`src/rtl/ov7642_capture_ctrl_if.sv`:
```
// Camera, control and frame-buffer signals of the OV7642 capture controller.
interface ov7642_capture_ctrl_if #(
  parameter int unsigned ADDR_W = 19
) ();
  logic              vsync;
  logic              href;
  logic [7:0]        data;
  logic              start;
  logic              abort;
  logic              wr_en;
  logic [ADDR_W-1:0] wr_addr;
  logic [7:0]        wr_data;
  logic              busy;
  logic              done;
  logic              err_line;
  logic              err_frame;

  // Camera/host side: drives sensor stream and control, observes buffer writes.
  modport master (
    output vsync, href, data, start, abort,
    input  wr_en, wr_addr, wr_data, busy, done, err_line, err_frame
  );

  // Capture controller side.
  modport slave (
    input  vsync, href, data, start, abort,
    output wr_en, wr_addr, wr_data, busy, done, err_line, err_frame
  );
endinterface

```
`src/rtl/ov7642_capture_ctrl.sv`:
```
// Single-frame Y-only capture from an OV7642 byte stream into a frame buffer.
module ov7642_capture_ctrl #(
  parameter int unsigned WIDTH  = 640,
  parameter int unsigned HEIGHT = 480,
  parameter int unsigned ADDR_W = 19
) (
  input  logic                  pclk,
  input  logic                  n_rst,
  ov7642_capture_ctrl_if.slave  bus
);

  localparam int unsigned COL_W = $clog2(WIDTH + 1);
  localparam int unsigned ROW_W = $clog2(HEIGHT + 1);

  // Whole frame must be addressable.
  generate
    if ((longint'(WIDTH) * longint'(HEIGHT)) > (longint'(1) << ADDR_W)) begin : g_addr_check
      $error("ov7642_capture_ctrl: WIDTH*HEIGHT-1 does not fit ADDR_W");
    end
  endgenerate

  typedef enum logic [2:0] {
    IDLE    = 3'd0,
    ARM     = 3'd1,
    SYNC    = 3'd2,
    CAPTURE = 3'd3,
    FINISH  = 3'd4
  } state_t;

  state_t             state_q, state_d;
  logic               vsync_q, vsync_d, vsync_prev_q, vsync_prev_d;
  logic               href_q, href_d, href_prev_q, href_prev_d;
  logic [7:0]         data_q, data_d;
  logic [ROW_W-1:0]   row_q, row_d;
  logic [COL_W-1:0]   col_q, col_d;
  logic               phase_q, phase_d;
  logic [ADDR_W-1:0]  base_q, base_d;
  logic               wr_en_q, wr_en_d;
  logic [ADDR_W-1:0]  wr_addr_q, wr_addr_d;
  logic [7:0]         wr_data_q, wr_data_d;
  logic               busy_q, busy_d;
  logic               done_q, done_d;
  logic               err_line_q, err_line_d;
  logic               err_frame_q, err_frame_d;

  logic vsync_rise_c;
  logic href_fall_c;

  assign vsync_rise_c = vsync_q & ~vsync_prev_q;
  assign href_fall_c  = ~href_q & href_prev_q;

  // State, input stage and output registers.
  always_ff @(posedge pclk or negedge n_rst) begin
    if (!n_rst) begin
      state_q      <= IDLE;
      vsync_q      <= 1'b0;
      vsync_prev_q <= 1'b0;
      href_q       <= 1'b0;
      href_prev_q  <= 1'b0;
      data_q       <= 8'd0;
      row_q        <= '0;
      col_q        <= '0;
      phase_q      <= 1'b0;
      base_q       <= '0;
      wr_en_q      <= 1'b0;
      wr_addr_q    <= '0;
      wr_data_q    <= 8'd0;
      busy_q       <= 1'b0;
      done_q       <= 1'b0;
      err_line_q   <= 1'b0;
      err_frame_q  <= 1'b0;
    end else begin
      state_q      <= state_d;
      vsync_q      <= vsync_d;
      vsync_prev_q <= vsync_prev_d;
      href_q       <= href_d;
      href_prev_q  <= href_prev_d;
      data_q       <= data_d;
      row_q        <= row_d;
      col_q        <= col_d;
      phase_q      <= phase_d;
      base_q       <= base_d;
      wr_en_q      <= wr_en_d;
      wr_addr_q    <= wr_addr_d;
      wr_data_q    <= wr_data_d;
      busy_q       <= busy_d;
      done_q       <= done_d;
      err_line_q   <= err_line_d;
      err_frame_q  <= err_frame_d;
    end
  end

  // Next-state, pixel counting and write generation.
  always_comb begin
    state_d      = state_q;
    vsync_d      = bus.vsync;
    href_d       = bus.href;
    data_d       = bus.data;
    vsync_prev_d = vsync_q;
    href_prev_d  = href_q;
    row_d        = row_q;
    col_d        = col_q;
    phase_d      = phase_q;
    base_d       = base_q;
    wr_en_d      = 1'b0;
    wr_addr_d    = wr_addr_q;
    wr_data_d    = wr_data_q;
    err_line_d   = err_line_q;
    err_frame_d  = err_frame_q;

    case (state_q)
      IDLE: begin
        if (bus.start) begin
          state_d     = ARM;
          err_line_d  = 1'b0;
          err_frame_d = 1'b0;
        end
      end
      ARM: begin
        if (bus.abort)         state_d = IDLE;
        else if (vsync_rise_c) state_d = SYNC;
      end
      SYNC: begin
        if (bus.abort) begin
          state_d = IDLE;
        end else if (!vsync_q) begin
          state_d = CAPTURE;
          row_d   = '0;
          col_d   = '0;
          phase_d = 1'b0;
          base_d  = '0;
        end
      end
      CAPTURE: begin
        if (bus.abort) begin
          state_d = IDLE;
        end else begin
          // Phase is held at Y while href is low, so each line starts on a Y byte.
          phase_d = href_q ? ~phase_q : 1'b0;
          if (href_q && !phase_q && !vsync_rise_c) begin
            if (col_q < COL_W'(WIDTH)) begin
              wr_en_d   = 1'b1;
              wr_data_d = data_q;
              wr_addr_d = base_q + ADDR_W'(col_q);
              col_d     = col_q + COL_W'(1);
            end else begin
              err_line_d = 1'b1;
            end
          end
          // Line completion takes priority over a coincident frame sync.
          if (href_fall_c) begin
            if (col_q != COL_W'(WIDTH)) err_line_d = 1'b1;
            row_d  = row_q + ROW_W'(1);
            col_d  = '0;
            base_d = base_q + ADDR_W'(WIDTH);
            if (row_q == ROW_W'(HEIGHT - 1)) begin
              state_d = FINISH;
            end else if (vsync_rise_c) begin
              err_frame_d = 1'b1;
              state_d     = FINISH;
            end
          end else if (vsync_rise_c) begin
            err_frame_d = 1'b1;
            state_d     = FINISH;
          end
        end
      end
      FINISH: begin
        state_d = IDLE;
      end
      default: begin
        state_d = IDLE;
      end
    endcase

    busy_d = (state_d != IDLE);
    done_d = (state_d == FINISH);
  end

  assign bus.wr_en     = wr_en_q;
  assign bus.wr_addr   = wr_addr_q;
  assign bus.wr_data   = wr_data_q;
  assign bus.busy      = busy_q;
  assign bus.done      = done_q;
  assign bus.err_line  = err_line_q;
  assign bus.err_frame = err_frame_q;

endmodule

```
`src/flat_wrapper.sv`:
```
// flat-port wrapper written by rule: the top's interface ports become plain ports
module ov7642_capture_ctrl_flat 
#(
  parameter int unsigned WIDTH  = 640,
  parameter int unsigned HEIGHT = 480,
  parameter int unsigned ADDR_W = 19
)
  (pclk, n_rst, bus_vsync, bus_href, bus_data, bus_start, bus_abort, bus_wr_en, bus_wr_addr, bus_wr_data, bus_busy, bus_done, bus_err_line, bus_err_frame);
  ov7642_capture_ctrl_if #(.ADDR_W(ADDR_W)) bus_i ();
  input  logic pclk;
  input  logic n_rst;
  input wire logic [$bits(bus_i.vsync)-1:0] bus_vsync;
  input wire logic [$bits(bus_i.href)-1:0] bus_href;
  input wire logic [$bits(bus_i.data)-1:0] bus_data;
  input wire logic [$bits(bus_i.start)-1:0] bus_start;
  input wire logic [$bits(bus_i.abort)-1:0] bus_abort;
  output wire logic [$bits(bus_i.wr_en)-1:0] bus_wr_en;
  output wire logic [$bits(bus_i.wr_addr)-1:0] bus_wr_addr;
  output wire logic [$bits(bus_i.wr_data)-1:0] bus_wr_data;
  output wire logic [$bits(bus_i.busy)-1:0] bus_busy;
  output wire logic [$bits(bus_i.done)-1:0] bus_done;
  output wire logic [$bits(bus_i.err_line)-1:0] bus_err_line;
  output wire logic [$bits(bus_i.err_frame)-1:0] bus_err_frame;
  assign bus_i.vsync = bus_vsync;
  assign bus_i.href = bus_href;
  assign bus_i.data = bus_data;
  assign bus_i.start = bus_start;
  assign bus_i.abort = bus_abort;
  assign bus_wr_en = bus_i.wr_en;
  assign bus_wr_addr = bus_i.wr_addr;
  assign bus_wr_data = bus_i.wr_data;
  assign bus_busy = bus_i.busy;
  assign bus_done = bus_i.done;
  assign bus_err_line = bus_i.err_line;
  assign bus_err_frame = bus_i.err_frame;
  ov7642_capture_ctrl #(.WIDTH(WIDTH), .HEIGHT(HEIGHT), .ADDR_W(ADDR_W)) u_core (.pclk(pclk), .n_rst(n_rst), .bus(bus_i));
endmodule
```
`config.mk`:
```
export PLATFORM = ihp-sg13g2
export DESIGN_NAME = ov7642_capture_ctrl_flat
export DESIGN_NICKNAME = d
export VERILOG_FILES = /design/src/rtl/ov7642_capture_ctrl_if.sv /design/src/rtl/ov7642_capture_ctrl.sv /design/src/flat_wrapper.sv
export SDC_FILE = /design/constraint.sdc
export NUM_CORES = 1
export LEC_CHECK = 0
export BUFFER_PORTS_ARGS = -buffer_cell sg13g2_buf_2
export CORE_MARGIN = 20
export CORE_UTILIZATION = 25
export CTS_CLUSTER_DIAMETER = 80
export DETAILED_ROUTE_END_ITERATION = 10
export GPL_TIMING_DRIVEN = 0
export PLACE_DENSITY_LB_ADDON = 0.25
export SLEW_MARGIN = 15
export SYNTH_ARGS = -nofsm -noshare
export SYNTH_HDL_FRONTEND = slang
export SYNTH_SLANG_ARGS = --single-unit
```
`constraint.sdc`:
```
create_clock -name pclk -period 2.43 [get_ports pclk]
set_input_delay 0.1215 -clock pclk [delete_from_list [all_inputs] [get_ports pclk]]
set_output_delay 0.1215 -clock pclk [all_outputs]
set_load 0.03 [all_outputs]
```
# Word level (Yosys, flattened, before mapping)
# Cells that the tools add are included.
# totals
reg_bits,86
output_inout_bits,32
word_cells,104
# classes
n_addsub,4
order_cmp,1
n_eq_ne,14
mux,48
bitwise,6
n_reduce_logical,14
# ops
op,n
$mux W19,4
$mux W10,6
$pmux W19 S2,1
$mux W9,4
$mux W3,9
$pmux W10 S2,1
$add A19 B10 Y19,1
$add A19 B10 Y19 const B,1
$mux W1,18
$pmux W9 S2,1
$pmux W3 S4,1
$reduce_and A4 Y1,3
$add A10 B1 Y10 const B,1
$lt A10 B10 Y1 const B,1
$ne A10 B10 Y1 const B,1
$add A9 B1 Y9 const B,1
$eq A9 B9 Y1 const B,1
$ne A2 B2 Y1 const B,4
$eq A3 B2 Y1 const B,2
$ne A3 B1 Y1 const B,2
$pmux W1 S2,3
$reduce_and A6 Y1,1
$reduce_and A5 Y1,1
$not A1 Y1,4
11 further kinds,15

# Logic depth before layout (Yosys ltp)
# Gate-level depths: netlist of the first run.
# depth
depth_word,9
mapped_depth,7
mapped_depth_nobuf,5

# Worst setup path after synthesis of the first run
# OpenSTA, ideal clock, no wires.
# synth_path
kind,flip-flop to flip-flop
startpoint,reg u_core.bus.done (netlist name)
endpoint,reg u_core.row_q[2]
t_arrival_ps,1089
required_time_ps,2312
path_slack_ps,1223
path_stages_with_launch,8
n_path_buf,2
period_less_slack_ps,1207
cell_sequence,dfrbpq_1 nand3b_1 buf_1 nor2_1 nor2_1 buf_2 nand3_1 mux2_1
# synth_rtl
item,line_no,text
"end signal, assigned",ov7642_capture_ctrl.sv:79,row_q <= row_d;
"end, declared",ov7642_capture_ctrl.sv:34,"logic [ROW_W-1:0] row_q, row_d;"

==> results of run 1 <==
final timing paths:
path / cells past startpoint / start / endpoint / slack [ns]
setup / recovery: 8 / u_core.bus.done / u_core.row_q[2] / 0.85
hold / removal: 3 / bus_start / u_core.bus.busy / 0.06
setup reg to reg: 8 / u_core.bus.done / u_core.row_q[2] / 0.85
hold reg to reg: 0 / u_core.href_prev_d / u_core.href_prev_q / 0.23
max in group asynchronous: 5 / n_rst / u_core.bus.wr_data[1] / 1.54
min in group asynchronous: 2 / n_rst / u_core.state_q[0] / 0.21
where the power goes:
part           internal, W  switching, W
Sequential         0.00196     0.0000855
Combinational     0.000176      0.000250
Clock             0.000986      0.000418
cells in the final DEF (no fill, tap or decap), types with 8 or more instances in the layout:
master,count
buf_2,52
xor2_1,13
buf_16,16
nand2_1,22
dlygate4sd3_1,11
xnor2_1,14
inv_1,13
o21ai_1,15
a21oi_1,21
nor4_1,14
nor2_1,43
buf_1,33
nand3_1,18
dfrbpq_1,78
nand4_1,14
mux2_1,21
nand3b_1,8
repair_timing:
action,in CTS,in global routing
endpoints found under the setup margin,0,0
hold endpoints to repair,11,0
setup buffers,0,0
hold buffers,11,0
layer usage:
metal | routed length (µm) | vias up | part of all wire, % | track usage [%]
Metal1 | - | 1472 | - | -
Metal2 | 6150 | 1277 | 50 | 9.53
Metal3 | 5930 | 30 | 49 | 7.29
Metal4 | 119 | 0 | 0.98 | 0
Metal5 | 0 | - | 0 | 0
flip-flops by register name (all words and copies together), names as in the netlist:
name                  flops
u_core.bus.wr_addr       19
u_core.base_q            12
u_core.col_q             10
u_core.row_q              9
u_core.bus.wr_data        8
u_core.data_q             8
u_core.state_q            2
u_core.bus.busy           1
u_core.bus.done           1
u_core.bus.err_frame      1
u_core.bus.err_line       1
u_core.bus.wr_en          1
u_core.href_prev_d        1
u_core.href_prev_q        1
u_core.phase_q            1
u_core.vsync_prev_d       1
u_core.vsync_prev_q       1
kinds of logic after synthesis:
| group | Yosys count |
|---|---|
| compound gates | 44 |
| flops | 78 |
| xor+xnor | 27 |
| mux | 21 |
| buf+inv | 28 |
| simple gates | 150 |
layout make-up:
cell class / instances / area (µm²)
buffer: 17 / 151
clock buffer: 17 / 749
clock inverter: 2 / 10.9
fill: 1661 / 17600
inverter: 11 / 59.9
multi-input combinational: 242 / 2540
sequential: 78 / 3820
timing repair buffer: 81 / 769
stage by stage:
step,setup WS [ns],area [µm²]
2_1_floorplan,1.22,6570
3_3_place_gp,1.04,6980
3_5_place_dp,0.858,7160
4_1_cts,0.831,8100
5_1_grt,0.711,8100
6_report,0.854,8100
worst min-delay path: cells and delay by family:
kind / cells / cell delay [ns]
AND/OR/NAND/NOR: 2 / 0.13
buffers and inverters: 1 / 0.06
==> run metrics, run 1 <==
CTS Buf Count=17; max frequency=635 MHz; Setup crit end kind=flop; well tap count=0; number of diodes=0; number of global-route vias before repair=2967; xor/xnor cell area share of the yosys netlist=between 5 and 6%; Post-synth top cells=dfrbpq_1, nor2_1, nand2_1, a21oi_1, mux2_1; Avg WL per Cell=approximately 27 µm; Via density=6.20; Synth Cell Area=0.00657 mm²; predominant post-synthesis flop cell=dfrbpq_1; pins over their fanout limit=1; simple-gate share of the synthesized area=20.3%; Cells after Synth=348; Setup TNS=0 ns; synth warn=1; FF+latch count, synth=78; Synth area leaders=dfrbpq_1, mux2_1, nor2_1, xnor2_1, a21oi_1; Distinct cells, synth=28; crit path max fanout=8; Tcrit/Tclk final=64.9%; global-route wire length before repair=19600 µm; Crit Path Category=flop to flop; row count=42; Longest Clk Path Bufs=2; Syn Area/Cell=18.9 µm²; most instantiated library cell after synthesis=dfrbpq_1; Residual DRC=0; fraction of layout cells with a size suffix above 1=16.3%; die area=~0.041 mm²; total gr overflow=0; status=complete, but fails checks; Core Area=0.0257 mm²; detailed placement HPWL=9270 µm; Hold Crit Class=input pin to flop; Power Total=0.00388 W; Clk Tree Root Cell=buf_8; Final setup viols=0; slowest stage delay, CP=between 0.2 and 0.25 ns; Clock Pin Slew Worst Setup and Hold Paths=0.03 ns; CTS tree=done; Tmin final=1.58 ns; Hold Vio Cnt, Final=0; Die Span Y=202 µm; router iterations before antenna repair=4; WHS=about 0.06 ns; wirelength, routed=about 12000 µm; Max Clock Skew=approximately 0.0076 ns; Die Wd=202 µm; post-synthesis mux area share=5.80%; P_leak=1150 nW; # IOs=46; # nets final=~460; slowest CP cell=dfrbpq_1; max-cap viol count=0; Seq/Total Area, Yosys=58.1%; Critical Path Source Type=flop; Placed Instances=418; GRT Total Usage=4.15%; initial core utilization=25.6%; Worst Max-Slew Pin Slew=about 0.32 ns; Clock Latency Late Sink=0.30 ns; Finished Layout Cells=448; worst path bufs/invs=3; compound-gate portion of the synthesized area=between 6 and 7%; RSZ-0062 raised after global routing=false; Final Slew Violations=0; Post-Syn Nets=362; PwrDens=478 mW/mm²; Slew Limit Headroom=around 87%; Worst Path Required=~2.6 ns; final core occ=31.5%; Synth-to-Final Area Change=23.3%; WP data arrival=1.75 ns; violated checks=max-fanout violations; Synth top area share=58.1%; post-route ant nets=0; Critical Path, Cell by Cell=nand3b_1, buf_1, nor2_1, nor2_1, buf_2, buf_1, nand3_1, mux2_1; area leader, netlist=dfrbpq_1; DRT iter0 DRCs=80; GPL Wtd Cong=0.517; post-cts sizing count=0; H-tree levels=4; largest net degree at the start of global routing=17; VDD IR-drop max=6010 µV; number of port buffers=45; initial antenna violation count=0; via count=2779; CTS Sinks=78; CP delay by family, top=simple AND/OR/NAND/NOR gates; largest family of logic cells by synthesized area=simple AND/OR/NAND/NOR gates
Power figures use the tool's default switching activity.
==> inputs of run 2 (changes only) <==
==> constraint.sdc (replaced) <==
create_clock -name pclk -period 1.6 [get_ports pclk]
set_input_delay 0.08 -clock pclk [delete_from_list [all_inputs] [get_ports pclk]]
set_output_delay 0.08 -clock pclk [all_outputs]
set_load 0.03 [all_outputs]
==> run metrics, run 2 (synthesis results as in run 1) <==
part of the power in the clock network=36.1% (about the same); Core Area=0.0257 mm² (unchanged); crit path max fanout=8 (unchanged); CTS Sinks=78 (unchanged); dpl cell area=0.00716 mm² (unchanged); hold path depth=3 (unchanged); cells on worst reg2reg path=9 (+1); RR Endpoint=u_core.base_q[17]; pins over their fanout limit=1 (unchanged); GPL Wtd Cong=0.517 (unchanged); die area=0.0409 mm² (unchanged); slowest CP cell=nor4_1; Critical Path Source Type=flop; detailed placement HPWL=9270 µm (unchanged); Clock Pin Slew Worst Setup and Hold Paths=0.03 ns (about the same); router iterations before antenna repair=4 (unchanged); commonest non-fill, non-tap cell in the layout=dfrbpq_1; Hold Vio Cnt, Final=0 (unchanged); Fillers=1662 (+0.060%); Setup crit end kind=flop; Die Span Y=202 µm (unchanged); Worst Max-Slew Pin Slew=0.327 ns (+0.00205 ns); number of global-route vias before repair=2967 (unchanged); largest net degree at the start of global routing=17 (unchanged); Metal2 WL=6110 µm (-0.63%); worst path bufs/invs=5 (+2); Avg WL per Cell=27.1 µm (-0.43%); Final Slew Violations=0 (unchanged); Power Total=0.00589 W (+52%); status=complete, but fails checks; wire length on Metal4=175 µm (+47%); WHS=0.0202 ns (-0.0395 ns); GRT Total Usage=4.15% (unchanged); Worst path most repeated cell=buf_1; Residual DRC=0 (unchanged); Slew Limit Headroom=87.0% (about the same); Setup TNS=0 ns (unchanged); total gr overflow=0 (unchanged); Tmin final=1.47 ns (-0.104 ns); Critical Path, Cell by Cell=buf_2, buf_1, nand3_1, buf_2, buf_1, buf_1, nor4_1, xnor2_1, nor2_1; via count=2801 (+0.79%); Finished Layout Cells=453 (+1.1%); # IOs=46 (unchanged); sequential power share=52.7% (about the same); Clock Latency Late Sink=0.29 ns (about the same); Final setup viols=0 (unchanged); Net Switching=0.00114 W (+52%); DRT iter0 DRCs=83 (+3.8%); design area=0.00817 mm² (+0.81%); number of diodes=0 (unchanged); Tcrit/Tclk final=92.0% (+27 points); worst hold endpoint=u_core.bus.busy; Max Clock Skew=0.00665 ns (-0.000907 ns); initial core utilization=25.6% (unchanged); global-route wire length before repair=19600 µm (unchanged); max reg flops=19 (unchanged); RSZ-0062 raised after global routing=false; violated checks=max-fanout violations; CTS tree=done; Comb pwr share=11.2% (+0.2 points); P_leak=1140 nW (-0.35%); Worst Path Required=1.77 ns (-0.83 ns); max frequency=679 MHz (+7.1%); number of port buffers=45 (unchanged); max-cap viol count=0 (unchanged); Clk Tree Root Cell=buf_8; Crit Path Category=flop to flop; slowest stage delay, CP=0.22 ns (-0.02 ns); wirelength, routed=12300 µm (+0.68%); post-route ant nets=0 (unchanged); VDD IR-drop max=7110 µV (+18%); Synth-to-Final Area Change=24.3%; commonest non-fill, non-tap cells in the layout=dfrbpq_1, buf_2, nor2_1; WP data arrival=1.64 ns (-0.11 ns); Hold Crit Class=input pin to flop; Via density=6.18 (-0.32%); row count=42 (unchanged); initial antenna violation count=0 (unchanged); Die Wd=202 µm (unchanged); Longest Clk Path Bufs=2 (unchanged); PwrDens=722 mW/mm² (+51%); Pint=0.00475 W (+52%); well tap count=0 (unchanged); CP delay by family, top=buffers and inverters; worst hold start=bus_start; WL Metal3=6000 µm (+1.1%); CTS Buf Count=17 (unchanged); Worst R2R Start=u_core.state_q[1]; H-tree levels=4 (unchanged); fraction of layout cells with a size suffix above 1=17.2% (+0.92 points); # nets final=467 (+1.1%); Placed Instances=418 (unchanged); Sw Ratio=19.4% (-0.029 points); Reg2Reg Setup Slack=0.13 ns (-0.73 ns)
[run 2: area by class of cell]
class / count / area (µm²) / area share, %
Clock buffer: 17 / 749 / 9.18
Inverter: 11 / 59.9 / 0.733
Multi-Input combinational cell: 242 / 2550 / 31.2
Sequential cell: 78 / 3820 / 46.8
Clock inverter: 2 / 10.9 / 0.133
Buffer: 17 / 152 / 1.87
Timing Repair Buffer: 86 / 822 / 10.1
[run 2: per-stage QoR]
| stage | util [%] | worst slack (ns) |
|---|---|---|
| final | 31.8 | 0.128 |
| after global routing | 31.8 | 0.00462 |
| after CTS | 31.5 | 0.00122 |
| after detailed placement | 27.9 | 0.0275 |
| after global placement | 27.2 | 0.213 |
| after floorplan | - | 0.393 |
[run 2: power groups by stage]
stage	sequential, W	clock (W)	combinational, W
floorplan	0.00324	0	0.000268
global placement	0.00313	0	0.000627
detailed placement	0.00313	0	0.000641
CTS	0.00311	0.00216	0.000661
global route	0.00313	0.00224	0.000724
finish	0.00311	0.00213	0.000658
[run 2: how the worst max path moves through the flow]
stage | startpoint | endpoint | slack [ns] | cells past startpoint
3_5_place_dp | u_core.bus.done | u_core.row_q[2] | 0.03 | 8
6_report | u_core.state_q[1] | u_core.base_q[17] | 0.13 | 9
4_1_cts | u_core.bus.done | u_core.row_q[2] | 0.001 | 8
3_3_place_gp | u_core.bus.done | u_core.row_q[2] | 0.21 | 7
5_1_grt | u_core.state_q[1] | u_core.base_q[13] | 0.005 | 9
2_1_floorplan | u_core.bus.done | u_core.row_q[2] | 0.39 | 7
[run 2: layer usage]
layer | share of wire, % | GRT usage (%)
Metal4 | 1.4 | 0
Metal3 | 49 | 7.29
Metal2 | 50 | 9.53
Metal5 | 0 | 0
[run 2: repair_timing]
item                                    in CTS  in global routing
endpoints found under the setup margin       0                 21
setup buffers                                0                  5
hold endpoints to repair                    11                  0
hold buffers                                11                  0
gates resized for setup                      0                  3
[run 2: worst register-to-register path, stage delays in order (launching register included)]
cell and delay (ns):
dfrbpq_1 0.18, buf_2 0.08, buf_1 0.15, nand3_1 0.09
buf_2 0.15, buf_1 0.13, buf_1 0.18, nor4_1 0.22
xnor2_1 0.13, nor2_1 0.04
==> inputs of run 3 (changes only) <==
--- a/config.mk
+++ b/config.mk
@@ -7,12 +7,12 @@
 export LEC_CHECK = 0
 export BUFFER_PORTS_ARGS = -buffer_cell sg13g2_buf_2
 export CORE_MARGIN = 20
-export CORE_UTILIZATION = 25
+export CORE_UTILIZATION = 54
 export CTS_CLUSTER_DIAMETER = 80
 export DETAILED_ROUTE_END_ITERATION = 10
 export GPL_TIMING_DRIVEN = 0
 export PLACE_DENSITY_LB_ADDON = 0.25
-export SLEW_MARGIN = 15
+export SLEW_MARGIN = 20
 export SYNTH_ARGS = -nofsm -noshare
 export SYNTH_HDL_FRONTEND = slang
 export SYNTH_SLANG_ARGS = --single-unit
==> run metrics, run 3 (synthesis results as in run 1) <==
Worst Max-Slew Pin Slew=0.333 ns (+0.00606 ns); status=complete, but fails checks; slowest CP cell=dfrbpq_1; final core occ=67.3% (+35 points); Residual DRC=0 (unchanged); max frequency=687 MHz (+1.1%); Placed Instances=417 (-0.24%); die area=0.0226 mm² (-45%); VDD IR-drop max=5420 µV (-24%); pins over their fanout limit=1 (unchanged); Tcrit/Tclk final=91.0% (-1.0 points); Crit Path Category=flop to flop; Hold Vio Cnt, Final=0 (unchanged); Clk Tree Root Cell=buf_4; Power Total=0.00502 W (-15%); Final Slew Violations=0 (unchanged); number of global-route vias before repair=2926 (-1.4%); crit path max fanout=8 (unchanged); Clock Pin Slew Worst Setup and Hold Paths=0.03 ns (about the same); router iterations before antenna repair=4 (unchanged); number of port buffers=45 (unchanged); wirelength, routed=11700 µm (-4.5%); # nets final=469 (+0.43%); Die Span Y=150 µm (-26%); WP data arrival=1.67 ns (+0.03 ns); Critical Path, Cell by Cell=buf_2, buf_1, nand3_1, buf_2, nor2_1, buf_2, buf_2, nand3_1, mux2_1; Metal3 Usage GRT=11.5% (+4.2 points); CTS Buf Count=17 (unchanged); CP delay by family, top=buffers and inverters; via count=2858 (+2.0%); slowest stage delay, CP=0.19 ns (-0.03 ns); # IOs=46 (unchanged); Tmin final=1.46 ns (-0.0162 ns); RSZ-0062 raised after global routing=false; worst path bufs/invs=5 (unchanged); GRT busiest layer=Metal2; H-tree levels=4 (unchanged); Final setup viols=0 (unchanged); well tap count=0 (unchanged); number of diodes=0 (unchanged); Via density=6.28 (+1.6%); Max Clock Skew=0.00698 ns (+0.000330 ns); row count=28 (-33%); Die Wd=150 µm (-26%); GRT Total Usage=7.33% (+3.2 points); Clock Latency Late Sink=0.33 ns (+0.04 ns); largest net degree at the start of global routing=17 (unchanged); Avg WL per Cell=25.8 µm (-4.9%); global-route wire length before repair=18500 µm (-5.8%); Hold Crit Class=input pin to asynchronous set/reset pin; Setup TNS=0 ns (unchanged); Worst Path Required=1.81 ns (+0.04 ns); post-route ant nets=0 (unchanged); DRT iter0 DRCs=254 (+210%); max-cap viol count=0 (unchanged); Longest Clk Path Bufs=2 (unchanged); GPL Wtd Cong=0.480 (-7.2%); Worst path most repeated cell=buf_2; fraction of layout cells with a size suffix above 1=16.9% (-0.30 points); Synth-to-Final Area Change=19.1%; detailed placement HPWL=8450 µm (-8.9%); Metal4 GRT Util=0% (unchanged); WHS=0.204 ns (+0.183 ns); GR Layer Usage Metal2=18.6% (+9.1 points); max reg flops=19 (unchanged); violated checks=max-fanout violations; P_leak=288 nW (-75%); initial core utilization=56.5% (+31 points); commonest non-fill, non-tap cell in the layout=dfrbpq_1; PwrDens=642 mW/mm² (-11%); Setup crit end kind=flop; Slew Limit Headroom=86.7% (-0.24 points); Finished Layout Cells=455 (+0.44%); CTS Sinks=78 (unchanged); initial antenna violation count=0 (unchanged); CTS tree=done; Core Area=0.0116 mm² (-55%); total gr overflow=0 (unchanged); Critical Path Source Type=flop; commonest non-fill, non-tap cells in the layout=dfrbpq_1, buf_2, nor2_1
==> run 3: cell count changes in the layout (fill, tap and decap cells not counted), sizes merged <==
cell	change
dlygate4sd3	+1
buf	+1
==> run 3: stage by stage <==
step / worst slack, ns / cell area [µm²]
2_1_floorplan: 0.393 / 6570
3_3_place_gp: 0.257 / 6980
3_5_place_dp: 0.0893 / 7150
4_1_cts: 0.0658 / 7750
5_1_grt: 0.0132 / 7830
6_report: 0.144 / 7830
==> run 3: path summary, 6_finish.rpt <==
path / from / endpoint / slack [ns] / depth (start not counted)
setup / recovery: u_core.state_q[1] / u_core.row_q[2] / 0.14 / 9
hold / removal: n_rst / u_core.phase_q / 0.20 / 3
setup reg to reg: u_core.state_q[1] / u_core.row_q[2] / 0.14 / 9
hold reg to reg: u_core.href_prev_d / u_core.href_prev_q / 0.23 / 0
max in group asynchronous: n_rst / u_core.bus.wr_data[6] / 0.75 / 5
min in group pclk: bus_data[7] / u_core.data_q[7] / 0.21 / 2
==> run 3: timing repair <==
action                                 CTS  global route
endpoints found under the hold margin   13             0
gates resized for setup                  0             1
hold buffers                            12             0
setup endpoints to repair                0            18
setup buffers                            0             8
==> run 3: final cells by class <==
class                   instances  area (µm²)
repair buffers                 89         860
plain buffers                  16         143
inverters                      11        59.9
clock inverters                 2        10.9
multi-input cells             242        2540
flip-flops and latches         78        3820
clock buffers                  17         392
fillers                       548        3810
==> run 3: worst register-to-register path: cells and delay by family, from the launching register on <==
family	cells	stage delay, ns
DFF	1	0.19
and+or+nand+nor	3	0.35
muxes	1	0.15
buffers and inverters	5	0.65
==> run 3: metal layers <==
layer,wire length [µm],up-vias
Metal5,0,-
Metal4,211,0
Metal3,5120,56
Metal2,6400,1322
Metal1,-,1480
==> run 3: report_power, final <==
group | switching (W) | total [W] | internal, W
combinational | 0.000385 | 0.000662 | 0.000277
clock | 0.000501 | 0.00126 | 0.000756
sequential | 0.000131 | 0.00310 | 0.00297
total | 0.00102 | 0.00502 | 0.00401
